===== src/rtl/arb_pkg.sv =====
// Shared definitions for the two-input round-robin arbiter stage:
// select encodings, output-register state encoding and default payload width.
package arb_pkg;

    localparam logic SEL_IN0 = 1'b0;
    localparam logic SEL_IN1 = 1'b1;

    localparam int ARB_DW = 8;

    typedef enum logic {
        ST_EMPTY = 1'b0,
        ST_FULL  = 1'b1
    } state_t;

endpackage


===== src/rtl/rr_arb2_stage_if.sv =====
// Handshake bundle for rr_arb2_stage: two valid/ready producers in, one
// registered valid/ready word (with its select bit) out.
interface rr_arb2_stage_if
    import arb_pkg::*;
#(
    parameter int DW = ARB_DW
);
    logic          in0_valid;
    logic [DW-1:0] in0_data;
    logic          in0_ready;
    logic          in1_valid;
    logic [DW-1:0] in1_data;
    logic          in1_ready;
    logic          out_valid;
    logic [DW-1:0] out_data;
    logic          out_sel;
    logic          out_ready;

    // Producer/consumer side.
    modport master (
        output in0_valid, in0_data, input in0_ready,
        output in1_valid, in1_data, input in1_ready,
        input  out_valid, out_data, out_sel, output out_ready
    );

    // Arbiter side.
    modport slave (
        input  in0_valid, in0_data, output in0_ready,
        input  in1_valid, in1_data, output in1_ready,
        output out_valid, out_data, out_sel, input out_ready
    );
endinterface


===== src/rtl/rr_grant2.sv =====
// Combinational two-way round-robin grant: a lone requester always wins,
// a tie goes to the input named by prio.
module rr_grant2
    import arb_pkg::*;
(
    input  logic v0,
    input  logic v1,
    input  logic prio,
    output logic gnt_valid,
    output logic gnt
);
    always_comb begin
        gnt_valid = v0 | v1;
        if (v0 && v1) begin
            gnt = prio;
        end else if (v1) begin
            gnt = SEL_IN1;
        end else begin
            gnt = SEL_IN0;
        end
    end
endmodule


===== src/rtl/rr_arb2_stage.sv =====
// Registered 2-input round-robin arbiter: grants one producer per cycle into a
// single output register that carries the payload and its select bit.
module rr_arb2_stage
    import arb_pkg::*;
#(
    parameter int DW = ARB_DW
) (
    input  logic            clk,
    input  logic            rst_n,
    rr_arb2_stage_if.slave  bus
);
    state_t        state_reg, state_next;
    logic [DW-1:0] data_reg, data_next;
    logic          sel_reg, sel_next;
    logic          prio_reg, prio_next;

    logic          load;
    logic          gnt_valid;
    logic          gnt;
    logic [1:0]    in_ready;

    rr_grant2 u_grant (
        .v0        (bus.in0_valid),
        .v1        (bus.in1_valid),
        .prio      (prio_reg),
        .gnt_valid (gnt_valid),
        .gnt       (gnt)
    );

    // The register can take a word when empty or when its word drains this cycle.
    assign load = (state_reg == ST_EMPTY) || bus.out_ready;

    genvar gi;
    generate
        for (gi = 0; gi < 2; gi++) begin : g_ready
            assign in_ready[gi] = load && gnt_valid && (gnt == 1'(gi));
        end
    endgenerate

    assign bus.in0_ready = in_ready[0];
    assign bus.in1_ready = in_ready[1];

    always_ff @(posedge clk) begin
        if (!rst_n) begin
            state_reg <= ST_EMPTY;
            data_reg  <= '0;
            sel_reg   <= SEL_IN0;
            prio_reg  <= SEL_IN0;
        end else begin
            state_reg <= state_next;
            data_reg  <= data_next;
            sel_reg   <= sel_next;
            prio_reg  <= prio_next;
        end
    end

    always_comb begin
        state_next = state_reg;
        data_next  = data_reg;
        sel_next   = sel_reg;
        prio_next  = prio_reg;
        if (load) begin
            if (gnt_valid) begin
                state_next = ST_FULL;
                data_next  = (gnt == SEL_IN1) ? bus.in1_data : bus.in0_data;
                sel_next   = gnt;
                // Winner yields the tie-break so a waiting competitor goes next.
                prio_next  = ~gnt;
            end else begin
                state_next = ST_EMPTY;
            end
        end
    end

    assign bus.out_valid = (state_reg == ST_FULL);
    assign bus.out_data  = data_reg;
    assign bus.out_sel   = sel_reg;
endmodule


===== src/flat_wrapper.sv =====
// flat-port wrapper written by rule: the top's interface ports become plain ports
module rr_arb2_stage_flat import arb_pkg::*;
#(
    parameter int DW = ARB_DW
)
  (clk, rst_n, bus_in0_valid, bus_in0_data, bus_in0_ready, bus_in1_valid, bus_in1_data, bus_in1_ready, bus_out_valid, bus_out_data, bus_out_sel, bus_out_ready);
  rr_arb2_stage_if #(.DW(DW)) bus_i ();
  input  logic clk;
  input  logic rst_n;
  input wire logic [$bits(bus_i.in0_valid)-1:0] bus_in0_valid;
  input wire logic [$bits(bus_i.in0_data)-1:0] bus_in0_data;
  output wire logic [$bits(bus_i.in0_ready)-1:0] bus_in0_ready;
  input wire logic [$bits(bus_i.in1_valid)-1:0] bus_in1_valid;
  input wire logic [$bits(bus_i.in1_data)-1:0] bus_in1_data;
  output wire logic [$bits(bus_i.in1_ready)-1:0] bus_in1_ready;
  output wire logic [$bits(bus_i.out_valid)-1:0] bus_out_valid;
  output wire logic [$bits(bus_i.out_data)-1:0] bus_out_data;
  output wire logic [$bits(bus_i.out_sel)-1:0] bus_out_sel;
  input wire logic [$bits(bus_i.out_ready)-1:0] bus_out_ready;
  assign bus_i.in0_valid = bus_in0_valid;
  assign bus_i.in0_data = bus_in0_data;
  assign bus_in0_ready = bus_i.in0_ready;
  assign bus_i.in1_valid = bus_in1_valid;
  assign bus_i.in1_data = bus_in1_data;
  assign bus_in1_ready = bus_i.in1_ready;
  assign bus_out_valid = bus_i.out_valid;
  assign bus_out_data = bus_i.out_data;
  assign bus_out_sel = bus_i.out_sel;
  assign bus_i.out_ready = bus_out_ready;
  rr_arb2_stage #(.DW(DW)) u_core (.clk(clk), .rst_n(rst_n), .bus(bus_i));
endmodule

===== config.mk =====
export PLATFORM = ihp-sg13g2
export DESIGN_NAME = rr_arb2_stage_flat
export DESIGN_NICKNAME = d
export VERILOG_FILES = /design/src/rtl/arb_pkg.sv /design/src/rtl/rr_arb2_stage_if.sv /design/src/rtl/rr_grant2.sv /design/src/rtl/rr_arb2_stage.sv /design/src/flat_wrapper.sv
export SDC_FILE = /design/constraint.sdc
export NUM_CORES = 1
export LEC_CHECK = 0
export ABC_AREA = 1
export BUFFER_PORTS_ARGS = -buffer_cell sg13g2_buf_2
export CORE_AREA = 18 18 81 84
export CTS_CLUSTER_SIZE = 5
export DETAILED_ROUTE_END_ITERATION = 16
export DIE_AREA = 0 0 99 102
export SLEW_MARGIN = 20
export SYNTH_ARGS = -nofsm -noshare
export SYNTH_HDL_FRONTEND = slang
export SYNTH_SLANG_ARGS = --single-unit

===== constraint.sdc =====
create_clock -name clk -period 0.84 [get_ports clk]
set_input_delay 0.126 -clock clk [delete_from_list [all_inputs] [get_ports clk]]
set_output_delay 0.126 -clock clk [all_outputs]
set_load 0.02 [all_outputs]

==> metrics.md, run 1 <==
| Metric | Value |
|---|---|
| Setup crit end kind | `output port` |
| Share of cells above drive strength 1 | `0.401` |
| Unrepaired setup endpoints after global routing | `yes` |
| DRT Pass-1 Iters | `2` |
| TritonCTS buffer count | `3` |
| Sequential Area | `539 um2` |
| Cell Pwr Density | `689 mW/mm2` |
| Commonest non-fill, non-tap cell in the layout | `buf_2` |
| XOR/XNOR Fraction of Synth Area | `0` |
| Cells after synthesis | `80` |
| Peak Freq | `1120 MHz` |
| Cell Count Post-Placement | `130` |
| Number of buffers inserted by port buffering | `32` |
| Worst rel slew slack | `0.942` |
| Failing checks | `setup timing` |
| Overall Global Routing Usage | `0.0404` |
| Vias in the first global route | `722` |
| Row count | `17` |
| Ant diodes | `0` |
| Crit Path Max Fanout | `4` |
| CTS tree | `done` |
| Multiplexer share of the synthesized area | `0` |
| Hold Path Class | `in2reg` |
| Skew-Pair Late Insertion Delay | `160 ps` |
| Max-fanout violation count | `0` |
| Max reg flops | `8` |
| Part of the Yosys area used for sequential elements | `0.481` |
| Final setup skew | `between 3 and 4 ps` |
| Antenna violations before repair | `0` |
| # Taps | `0` |
| WS Path Type | `reg2out` |
| Final slew viol count | `0` |
| Antenna-violating nets left | `0` |
| Vias | `668` |
| Wire per inst | `19.3 um` |
| Grt ovf | `0` |
| CTS Root Cell | `buf_2` |
| Complex-gate fraction of the synthesized area | `0.0373` |
| FILL cells | `262` |
| Clock Path Buffers | `2` |
| Starting Density | `0.279` |
| Power Total | `0.00125 W` |
| Area growth, synth to finish | `61.6%` |
| Ports | `33` |
| First-pass GRT wire length | `4.46 mm` |
| Die Y | `roughly 100 um` |
| Post-synth top area share | `0.481` |
| Most frequent cells in the layout | `buf_2, nand3_1, nor2b_1` |
| First DRT Iteration DRCs | `45` |
| Hold Fails Final Rpt | `0` |
| Max VDD drop | `0.00504 V` |
| Yosys top cell by area | `dfrbpq_1` |
| Die Area | `~0.01 mm2` |
| Largest net degree at the start of global routing | `9` |
| Clk slew on worst S/H paths | `70 ps` |
| Final instance area | `approximately 0.0018 mm2` |
| Simple-gate share of the synthesized area | `0.434` |
| Final worst path period share | `1.07` |
| Post-DP HPWL | `2.29 mm` |
| H-tree lvl count | `1` |
| Status | `finished with violations` |
| Critical path startpoint category | `flip-flop` |
| Cell Area, Synth | `0.00112 mm2` |
| Area of the multi-input gates | `546 um2` |
| Netlist cell types | `13` |
| Syn_area_per_cell | `14.0 um2` |
| Worst EP required | `710 ps` |
| WHS | `approximately 160 ps` |
| Vias per Instance | `4.54` |
| Final std cells w/o fill | `around 150` |
| Final worst slack | `-56.6 ps` |
| Fin util | `0.451` |
| RePlAce Congestion | `0.528` |
| Largest family of logic cells by synthesized area | `simple AND/OR/NAND/NOR gates` |
| Synth Register Bits | `11` |
| CTS Sinks | `11` |
| Final wirelength | `roughly 2.8 mm` |
| Worst slew pin tran | `147 ps` |
| Critical Path AT | `770 ps` |
| Die width | `99 um` |
| Crit path largest cell delay | `~200 ps` |
| Core ar. | `0.00401 mm2` |
| Crit-path cells | `inv_2 > nor2_2 > nor2_2 > nand2_2 > inv_2 > buf_8` |
| Setup Viol. Count Final | `11` |
| Area contributors post-synth | `dfrbpq_1, nand3_1, nor2b_1` |
| Max_cap viols | `0` |
| Residual DRC count | `0` |
| Ys Warns | `1` |
| Min Tclk post-route | `897 ps` |
| Static leakage | `148 nW` |
| Slowest cell on the critical path | `dfrbpq_1` |
| Area after DPL | `roughly 0.0016 mm2` |
| Final #Nets | `169` |
[kinds of logic after synthesis]
kind of cell           count (synthesis)
buffers and inverters                  7
other                                  1
DFF                                   11
AOI/OAI and AO/OA                      4
and+or+nand+nor                       57
[final timing paths]
path                                                       endpoint                         startpoint  slack [ps]  cells past startpoint
worst max-delay path                                  bus_in0_ready  u_core.bus.out_valid$_SDFFE_PN0P_         -60                      6
worst min-delay path            u_core.bus.out_data[2]$_SDFFE_PN0P_                              rst_n         160                      2
worst max register to register  u_core.bus.out_data[2]$_SDFFE_PN0P_       u_core.prio_reg$_SDFFE_PN0P_         -40                      9
worst min register to register      u_core.bus.out_sel$_SDFFE_PN0P_    u_core.bus.out_sel$_SDFFE_PN0P_         330                      2
[cell type report]
class,instances,share of cell area
repair buffers,53,0.311
multi-input cells,61,0.302
inverters,7,0.0271
flip-flops and latches,11,0.298
tie cells,11,0.0441
clock inverters,1,0.00301
clock buffers,3,0.0150
[synthesized netlist by cell type]
cell and number:
tiehi 1, nand3_1 16, nand2_1 19, inv_1 5, a21oi_2 1, a21oi_1 3
dfrbpq_1 11, nand2_2 1, inv_2 1, nor2b_1 16, nor2_2 3, nor2_1 2
inv_4 1
[where the power goes]
group / switching [W] / internal (W)
clock network: 0.000111 / 0.0000751
logic: 0.000138 / 0.000157
registers: 0.0000135 / 0.000751
[layer usage]
layer   routed length, um  GRT usage  vias to the layer above
Metal2               1580     0.0954                      279
Metal4                  0          0                        0
Metal5                  0          0                        -
Metal3               1260     0.0684                        0
Metal1                  -          -                      389
[worst max-delay path, delay by kind of cell (launching register included)]
kind                   cells  cell delay (ps)
and+or+nand+nor            3              270
DFF                        1              200
buffers and inverters      3              140
[stage by stage]
step	setup TNS [ps]	setup WS, ps
after floorplan	0	51.8
after global placement	0	11.2
after detailed placement	-3.87	-3.87
after CTS	-182	-43.4
after global routing	-1140	-121
final	-264	-56.6
[repair_timing]
action	in CTS	in global routing
endpoints found under the hold margin	0	0
endpoints found under the setup margin	5	10
gates resized for setup	6	13
setup buffers	6	8
pin swaps	0	7
hold buffers	0	0
Note: power is estimated with default switching activity, not from simulation.
==> inputs of run 2 (changes only) <==
TNS_END_PERCENT = 20   (was default)
==> run 2 against run 1 <==
Compared with the run above:
- the run still ends with setup timing unresolved
- die area did not move
- sequential power is essentially flat
- via count down 1.3%
- largest cell class is now sequential cells
- largest power group unchanged
- highest routed layer unchanged
==> metrics.md, run 2 (synthesis results as in run 1) <==
| Metric | Value |
|---|---|
| Status | `finished with violations` |
| Failing checks | `setup timing` |
| Final slew viol count | `0` |
| Setup crit end kind | `output port` |
| First-pass GRT wire length | `4.46 mm` |
| Reg power frac | `0.624` |
| Antenna-violating nets left | `0` |
| Area of the multi-input gates | `539 um2` |
| WS Path Type | `reg2out` |
| Hold Path Class | `in2reg` |
| Critical path buffers and inverters | `3` |
| Starting Density | `0.279` |
| Final wirelength | `2.80 mm` |
| Unrepaired setup endpoints after global routing | `yes` |
| Static leakage | `151 nW` |
| H-tree lvl count | `1` |
| Worst EP required | `710 ps` |
| Switch Pwr | `0.000256 W` |
| Crit path largest cell delay | `200 ps` |
| Sequential Area | `539 um2` |
| Number of buffers inserted by port buffering | `32` |
| Pre-CTS setup slack | `-3.87 ps` |
| Core ar. | `0.00401 mm2` |
| Worst slew pin tran | `146 ps` |
| First DRT Iteration DRCs | `61` |
| Die width | `99 um` |
| DRT Pass-1 Iters | `2` |
| TritonCTS buffer count | `3` |
| Clock Path Buffers | `2` |
| Max reg flops | `8` |
| Clk slew on worst S/H paths | `70 ps` |
| Skew-Pair Late Insertion Delay | `about 160 ps` |
| Peak Freq | `between 1000 and 1500 MHz` |
| Post-DP HPWL | `2.29 mm` |
| Critical Path AT | `760 ps` |
| Area growth, synth to finish | `55.4%` |
| Cell Count Post-Placement | `130` |
| Overall Global Routing Usage | `0.0404` |
| Share of cells above drive strength 1 | `0.385` |
| FILL cells | `263` |
| Setup Viol. Count Final | `5` |
| Commonest non-fill, non-tap cell in the layout | `buf_2` |
| Final std cells w/o fill | `between 100 and 150` |
| Final worst slack | `-51.0 ps` |
| Hold Fails Final Rpt | `0` |
| Residual DRC count | `0` |
| Largest net degree at the start of global routing | `9` |
| Final instance area | `0.00174 mm2` |
| Reg-to-reg setup timing slack | `-20 ps` |
| CTS tree | `done` |
| Wire per inst | `19.5 um` |
| Worst rel slew slack | `0.942` |
| Die Area | `0.0101 mm2` |
| # Taps | `0` |
| Max VDD drop | `0.00498 V` |
| Internal | `0.000967 W` |
| Area after DPL | `about 0.0016 mm2` |
| Switching share of power | `0.210` |
| Most frequent cells in the layout | `buf_2, nand2_1, nand3_1` |
| Die Y | `around 100 um` |
| Vias | `659` |
| Max_cap viols | `0` |
| RePlAce Congestion | `around 0.53` |
| Clock share of power | `0.152` |
| Final worst path period share | `1.06` |
| Vias in the first global route | `724` |
| Power Total | `0.00122 W` |
| Min Tclk post-route | `slightly below 900 ps` |
| Final #Nets | `around 170` |
| Cell Pwr Density | `703 mW/mm2` |
| Row count | `17` |
| Ant diodes | `0` |
| Ports | `33` |
| Max-fanout violation count | `0` |
| WHS | `160 ps` |
| Critical path startpoint category | `flip-flop` |
| Final setup skew | `3.02 ps` |
| Crit Path Max Fanout | `4` |
| Top Family by Delay on Critical Path | `simple AND/OR/NAND/NOR gates` |
| CTS Root Cell | `buf_2` |
| Antenna violations before repair | `0` |
| Vias per Instance | `around 4.6` |
| Grt ovf | `0` |
| CTS Sinks | `11` |
| Gate power share | `0.224` |
| Slowest cell on the critical path | `dfrbpq_1` |
| Crit-path cells | `inv_2 > nor2_2 > nor2_2 > nand2_2 > inv_2 > buf_8` |
==> run 2: cell count changes in the layout (fill, tap and decap cells not counted), sizes merged <==
cell	before	now
buf	56	52
==> run 2: area by class of cell <==
cell class / instances / share of cell area
clock buffers: 3 / 0.0156
flip-flops and latches: 11 / 0.310
repair buffers: 49 / 0.288
tie cells: 11 / 0.0459
clock inverters: 1 / 0.00313
multi-input cells: 61 / 0.310
inverters: 7 / 0.0282
==> run 2: through the flow <==
step	utilization	TNS [ps]
final	0.434	-110
after global routing	0.434	-973
after CTS	0.414	-182
after global placement	0.389	0
after floorplan	-	0
after detailed placement	0.389	-3.87
==> run 2: what timing repair did <==
item	in CTS	in global routing
setup buffers	6	3
pin swaps	0	5
endpoints found under the setup margin	5	10
resized for setup	6	7
hold buffers	0	0
==> run 2: worst paths after layout <==
kind                                                        start                                   to  cells past startpoint
worst min register to register    u_core.bus.out_sel$_SDFFE_PN0P_      u_core.bus.out_sel$_SDFFE_PN0P_                      2
worst min-delay path                                        rst_n  u_core.bus.out_data[2]$_SDFFE_PN0P_                      2
worst max register to register  u_core.bus.out_valid$_SDFFE_PN0P_  u_core.bus.out_data[0]$_SDFFE_PN0P_                      7
worst max-delay path            u_core.bus.out_valid$_SDFFE_PN0P_                        bus_in0_ready                      6
==> run 2: layer usage <==
metal,track usage,wire length (um),vias up
Metal1,-,-,380
Metal2,0.0954,1520,279
Metal3,0.0684,1270,0
Metal4,0,0,0
Metal5,0,0,-
==> run 2: power by group through the flow <==
stage	sequential [W]	clock (W)	combinational, W
3_3_place_gp	0.000776	0	0.000227
5_1_grt	0.000765	0.000215	0.000303
3_5_place_dp	0.000777	0	0.000230
6_report	0.000763	0.000186	0.000274
2_1_floorplan	0.000795	0	0.0000997
4_1_cts	0.000763	0.000194	0.000251
==> inputs of run 3 (changes only) <==
CTS_BUF_LIST = sg13g2_buf_4   (was default)
==> run 3 against run 2 <==
Compared with the run above:
- the flow still finishes with violations (setup timing)
- critical path depth is 1 higher
- first-iteration DRC count is 15% higher
- register-to-register slack better by 30 ps
- final cell count is 2.1% lower
- largest cell class unchanged
- highest routed layer is now Metal4
==> metrics.md, run 3 (synthesis results as in run 1) <==
| Metric | Value |
|---|---|
| Max reg flops | `8` |
| FILL cells | `268` |
| Die width | `99 um` |
| Overall Global Routing Usage | `0.0410` |
| Vias | `between 600 and 700` |
| Crit path largest cell delay | `~190 ps` |
| Ports | `33` |
| Switching share of power | `0.203` |
| Slowest cell on the critical path | `dfrbpq_1` |
| Wire per inst | `19.7 um` |
| Final std cells w/o fill | `140` |
| Vias per Instance | `approximately 4.7` |
| WS Path Type | `reg2out` |
| Post-DP HPWL | `2.29 mm` |
| Critical Path AT | `740 ps` |
| Area after DPL | `roughly 0.0016 mm2` |
| Max-fanout violation count | `0` |
| RePlAce Congestion | `0.528` |
| Skew-Pair Late Insertion Delay | `roughly 170 ps` |
| CTS Sinks | `11` |
| Clock share of power | `0.196` |
| Ant diodes | `0` |
| Worst rel slew slack | `0.952` |
| Max_cap viols | `0` |
| H-tree lvl count | `1` |
| Critical path startpoint category | `flip-flop` |
| Max VDD drop | `0.00548 V` |
| Static leakage | `around 150 nW` |
| Power Total | `0.00128 W` |
| # Taps | `0` |
| Number of buffers inserted by port buffering | `32` |
| Final setup skew | `0.992 ps` |
| Core ar. | `about 0.004 mm2` |
| Failing checks | `setup timing` |
| Worst EP required | `between 700 and 800 ps` |
| Cell Count Post-Placement | `130` |
| Largest net degree at the start of global routing | `9` |
| Setup Viol. Count Final | `2` |
| First-pass GRT wire length | `approximately 4.5 mm` |
| Antenna-violating nets left | `0` |
| Post-CTS Hold Fix Bufs | `0` |
| Gate power share | `0.206` |
| Vias in the first global route | `a little over 700` |
| Cell mode on critical path | `nand2_2` |
| Clock Path Buffers | `2` |
| DRT Pass-1 Iters | `4` |
| Crit Path Max Fanout | `3` |
| Pre-CTS setup slack | `-3.87 ps` |
| Antenna violations before repair | `0` |
| Hold Fails Final Rpt | `0` |
| Final worst path period share | `1.04` |
| Final #Nets | `between 150 and 200` |
| Fin util | `0.429` |
| Final wirelength | `2.76 mm` |
| Peak Freq | `around 1200 MHz` |
| Area growth, synth to finish | `53.6%` |
| Final instance area | `0.00172 mm2` |
| Min Tclk post-route | `869 ps` |
| Die Y | `102 um` |
| Switch Pwr | `0.000261 W` |
| Die Area | `0.0101 mm2` |
| Starting Density | `0.279` |
| Cells on worst reg2reg path | `7` |
| Worst slew pin tran | `122 ps` |
| Residual DRC count | `0` |
| Hold path cells | `2` |
| Hold Path Class | `in2reg` |
| Clk slew on worst S/H paths | `40 ps` |
| Most frequent cells in the layout | `buf_2, nand3_1, nand2_1, nor2b_1` |
| Unrepaired setup endpoints after global routing | `yes` |
| CTS tree | `done` |
| Cell Pwr Density | `747 mW/mm2` |
| Final worst slack | `-29.4 ps` |
| Internal | `0.00102 W` |
| Crit-path cells | `inv_2 > nand2_2 > nand2_2 > buf_8 > nand2_2 > inv_2 > buf_8` |
| CTS Root Cell | `buf_4` |
| Status | `finished with violations` |
| Grt ovf | `0` |
| Final slew viol count | `0` |
| Share of cells above drive strength 1 | `0.393` |
| TritonCTS buffer count | `3` |
| Setup crit end kind | `output port` |
| First DRT Iteration DRCs | `70` |
| Row count | `17` |
| Commonest non-fill, non-tap cell in the layout | `buf_2` |
| Reg power frac | `0.598` |
## run 3: cell count changes in the layout (fill, tap and decap cells not counted), sizes merged
| cell | delta |
|---|---|
| buf | -3 |
## run 3: cell type report
class	instances	area, um2	share of cell area
clock buffers	3	43.5	0.0253
inverters	7	49.0	0.0285
tie cells	11	79.8	0.0464
flip-flops and latches	11	539	0.313
multi-input cells	61	539	0.313
clock inverters	1	5.44	0.00316
repair buffers	46	464	0.270
## run 3: path summary, 6_finish.rpt
kind | to | slack, ps | startpoint
setup / recovery | bus_in0_ready | -30 | u_core.prio_reg$_SDFFE_PN0P_
hold / removal | u_core.bus.out_data[1]$_SDFFE_PN0P_ | 160 | rst_n
setup reg to reg | u_core.bus.out_data[0]$_SDFFE_PN0P_ | 10 | u_core.bus.out_valid$_SDFFE_PN0P_
hold reg to reg | u_core.bus.out_sel$_SDFFE_PN0P_ | 320 | u_core.bus.out_sel$_SDFFE_PN0P_
## run 3: critical path, delay by kind of cell (launching register included)
kind                   cells  cell delay, ps
buffers and inverters      4             230
DFF                        1             190
and+or+nand+nor            3             150
## run 3: per-stage QoR
step / TNS (ps) / hold slack (ps)
5_1_grt: -647 / 166
6_report: -42.9 / 160
4_1_cts: -132 / 157
2_1_floorplan: 0 / 216
3_3_place_gp: 0 / 287
3_5_place_dp: -3.87 / 303
## run 3: timing repair
item | CTS | global route
pin swaps | 0 | 3
setup buffers | 6 | 1
resized for setup | 5 | 7
setup endpoints to repair | 3 | 10
## run 3: routing by layer
metal | vias to the layer above | routed length (um) | track usage
Metal1 | 374 | - | -
Metal2 | 274 | 1500 | 0.0973
Metal3 | 4 | 1240 | 0.0691
Metal4 | 0 | 17 | 0
Metal5 | - | 0 | 0
## run 3: power groups by stage
stage	clock (W)	combinational, W	sequential, W
final	0.000252	0.000264	0.000768
after global routing	0.000276	0.000293	0.000771
after CTS	0.000261	0.000250	0.000768
after detailed placement	0	0.000230	0.000777
after global placement	0	0.000227	0.000776
after floorplan	0	0.0000997	0.000795
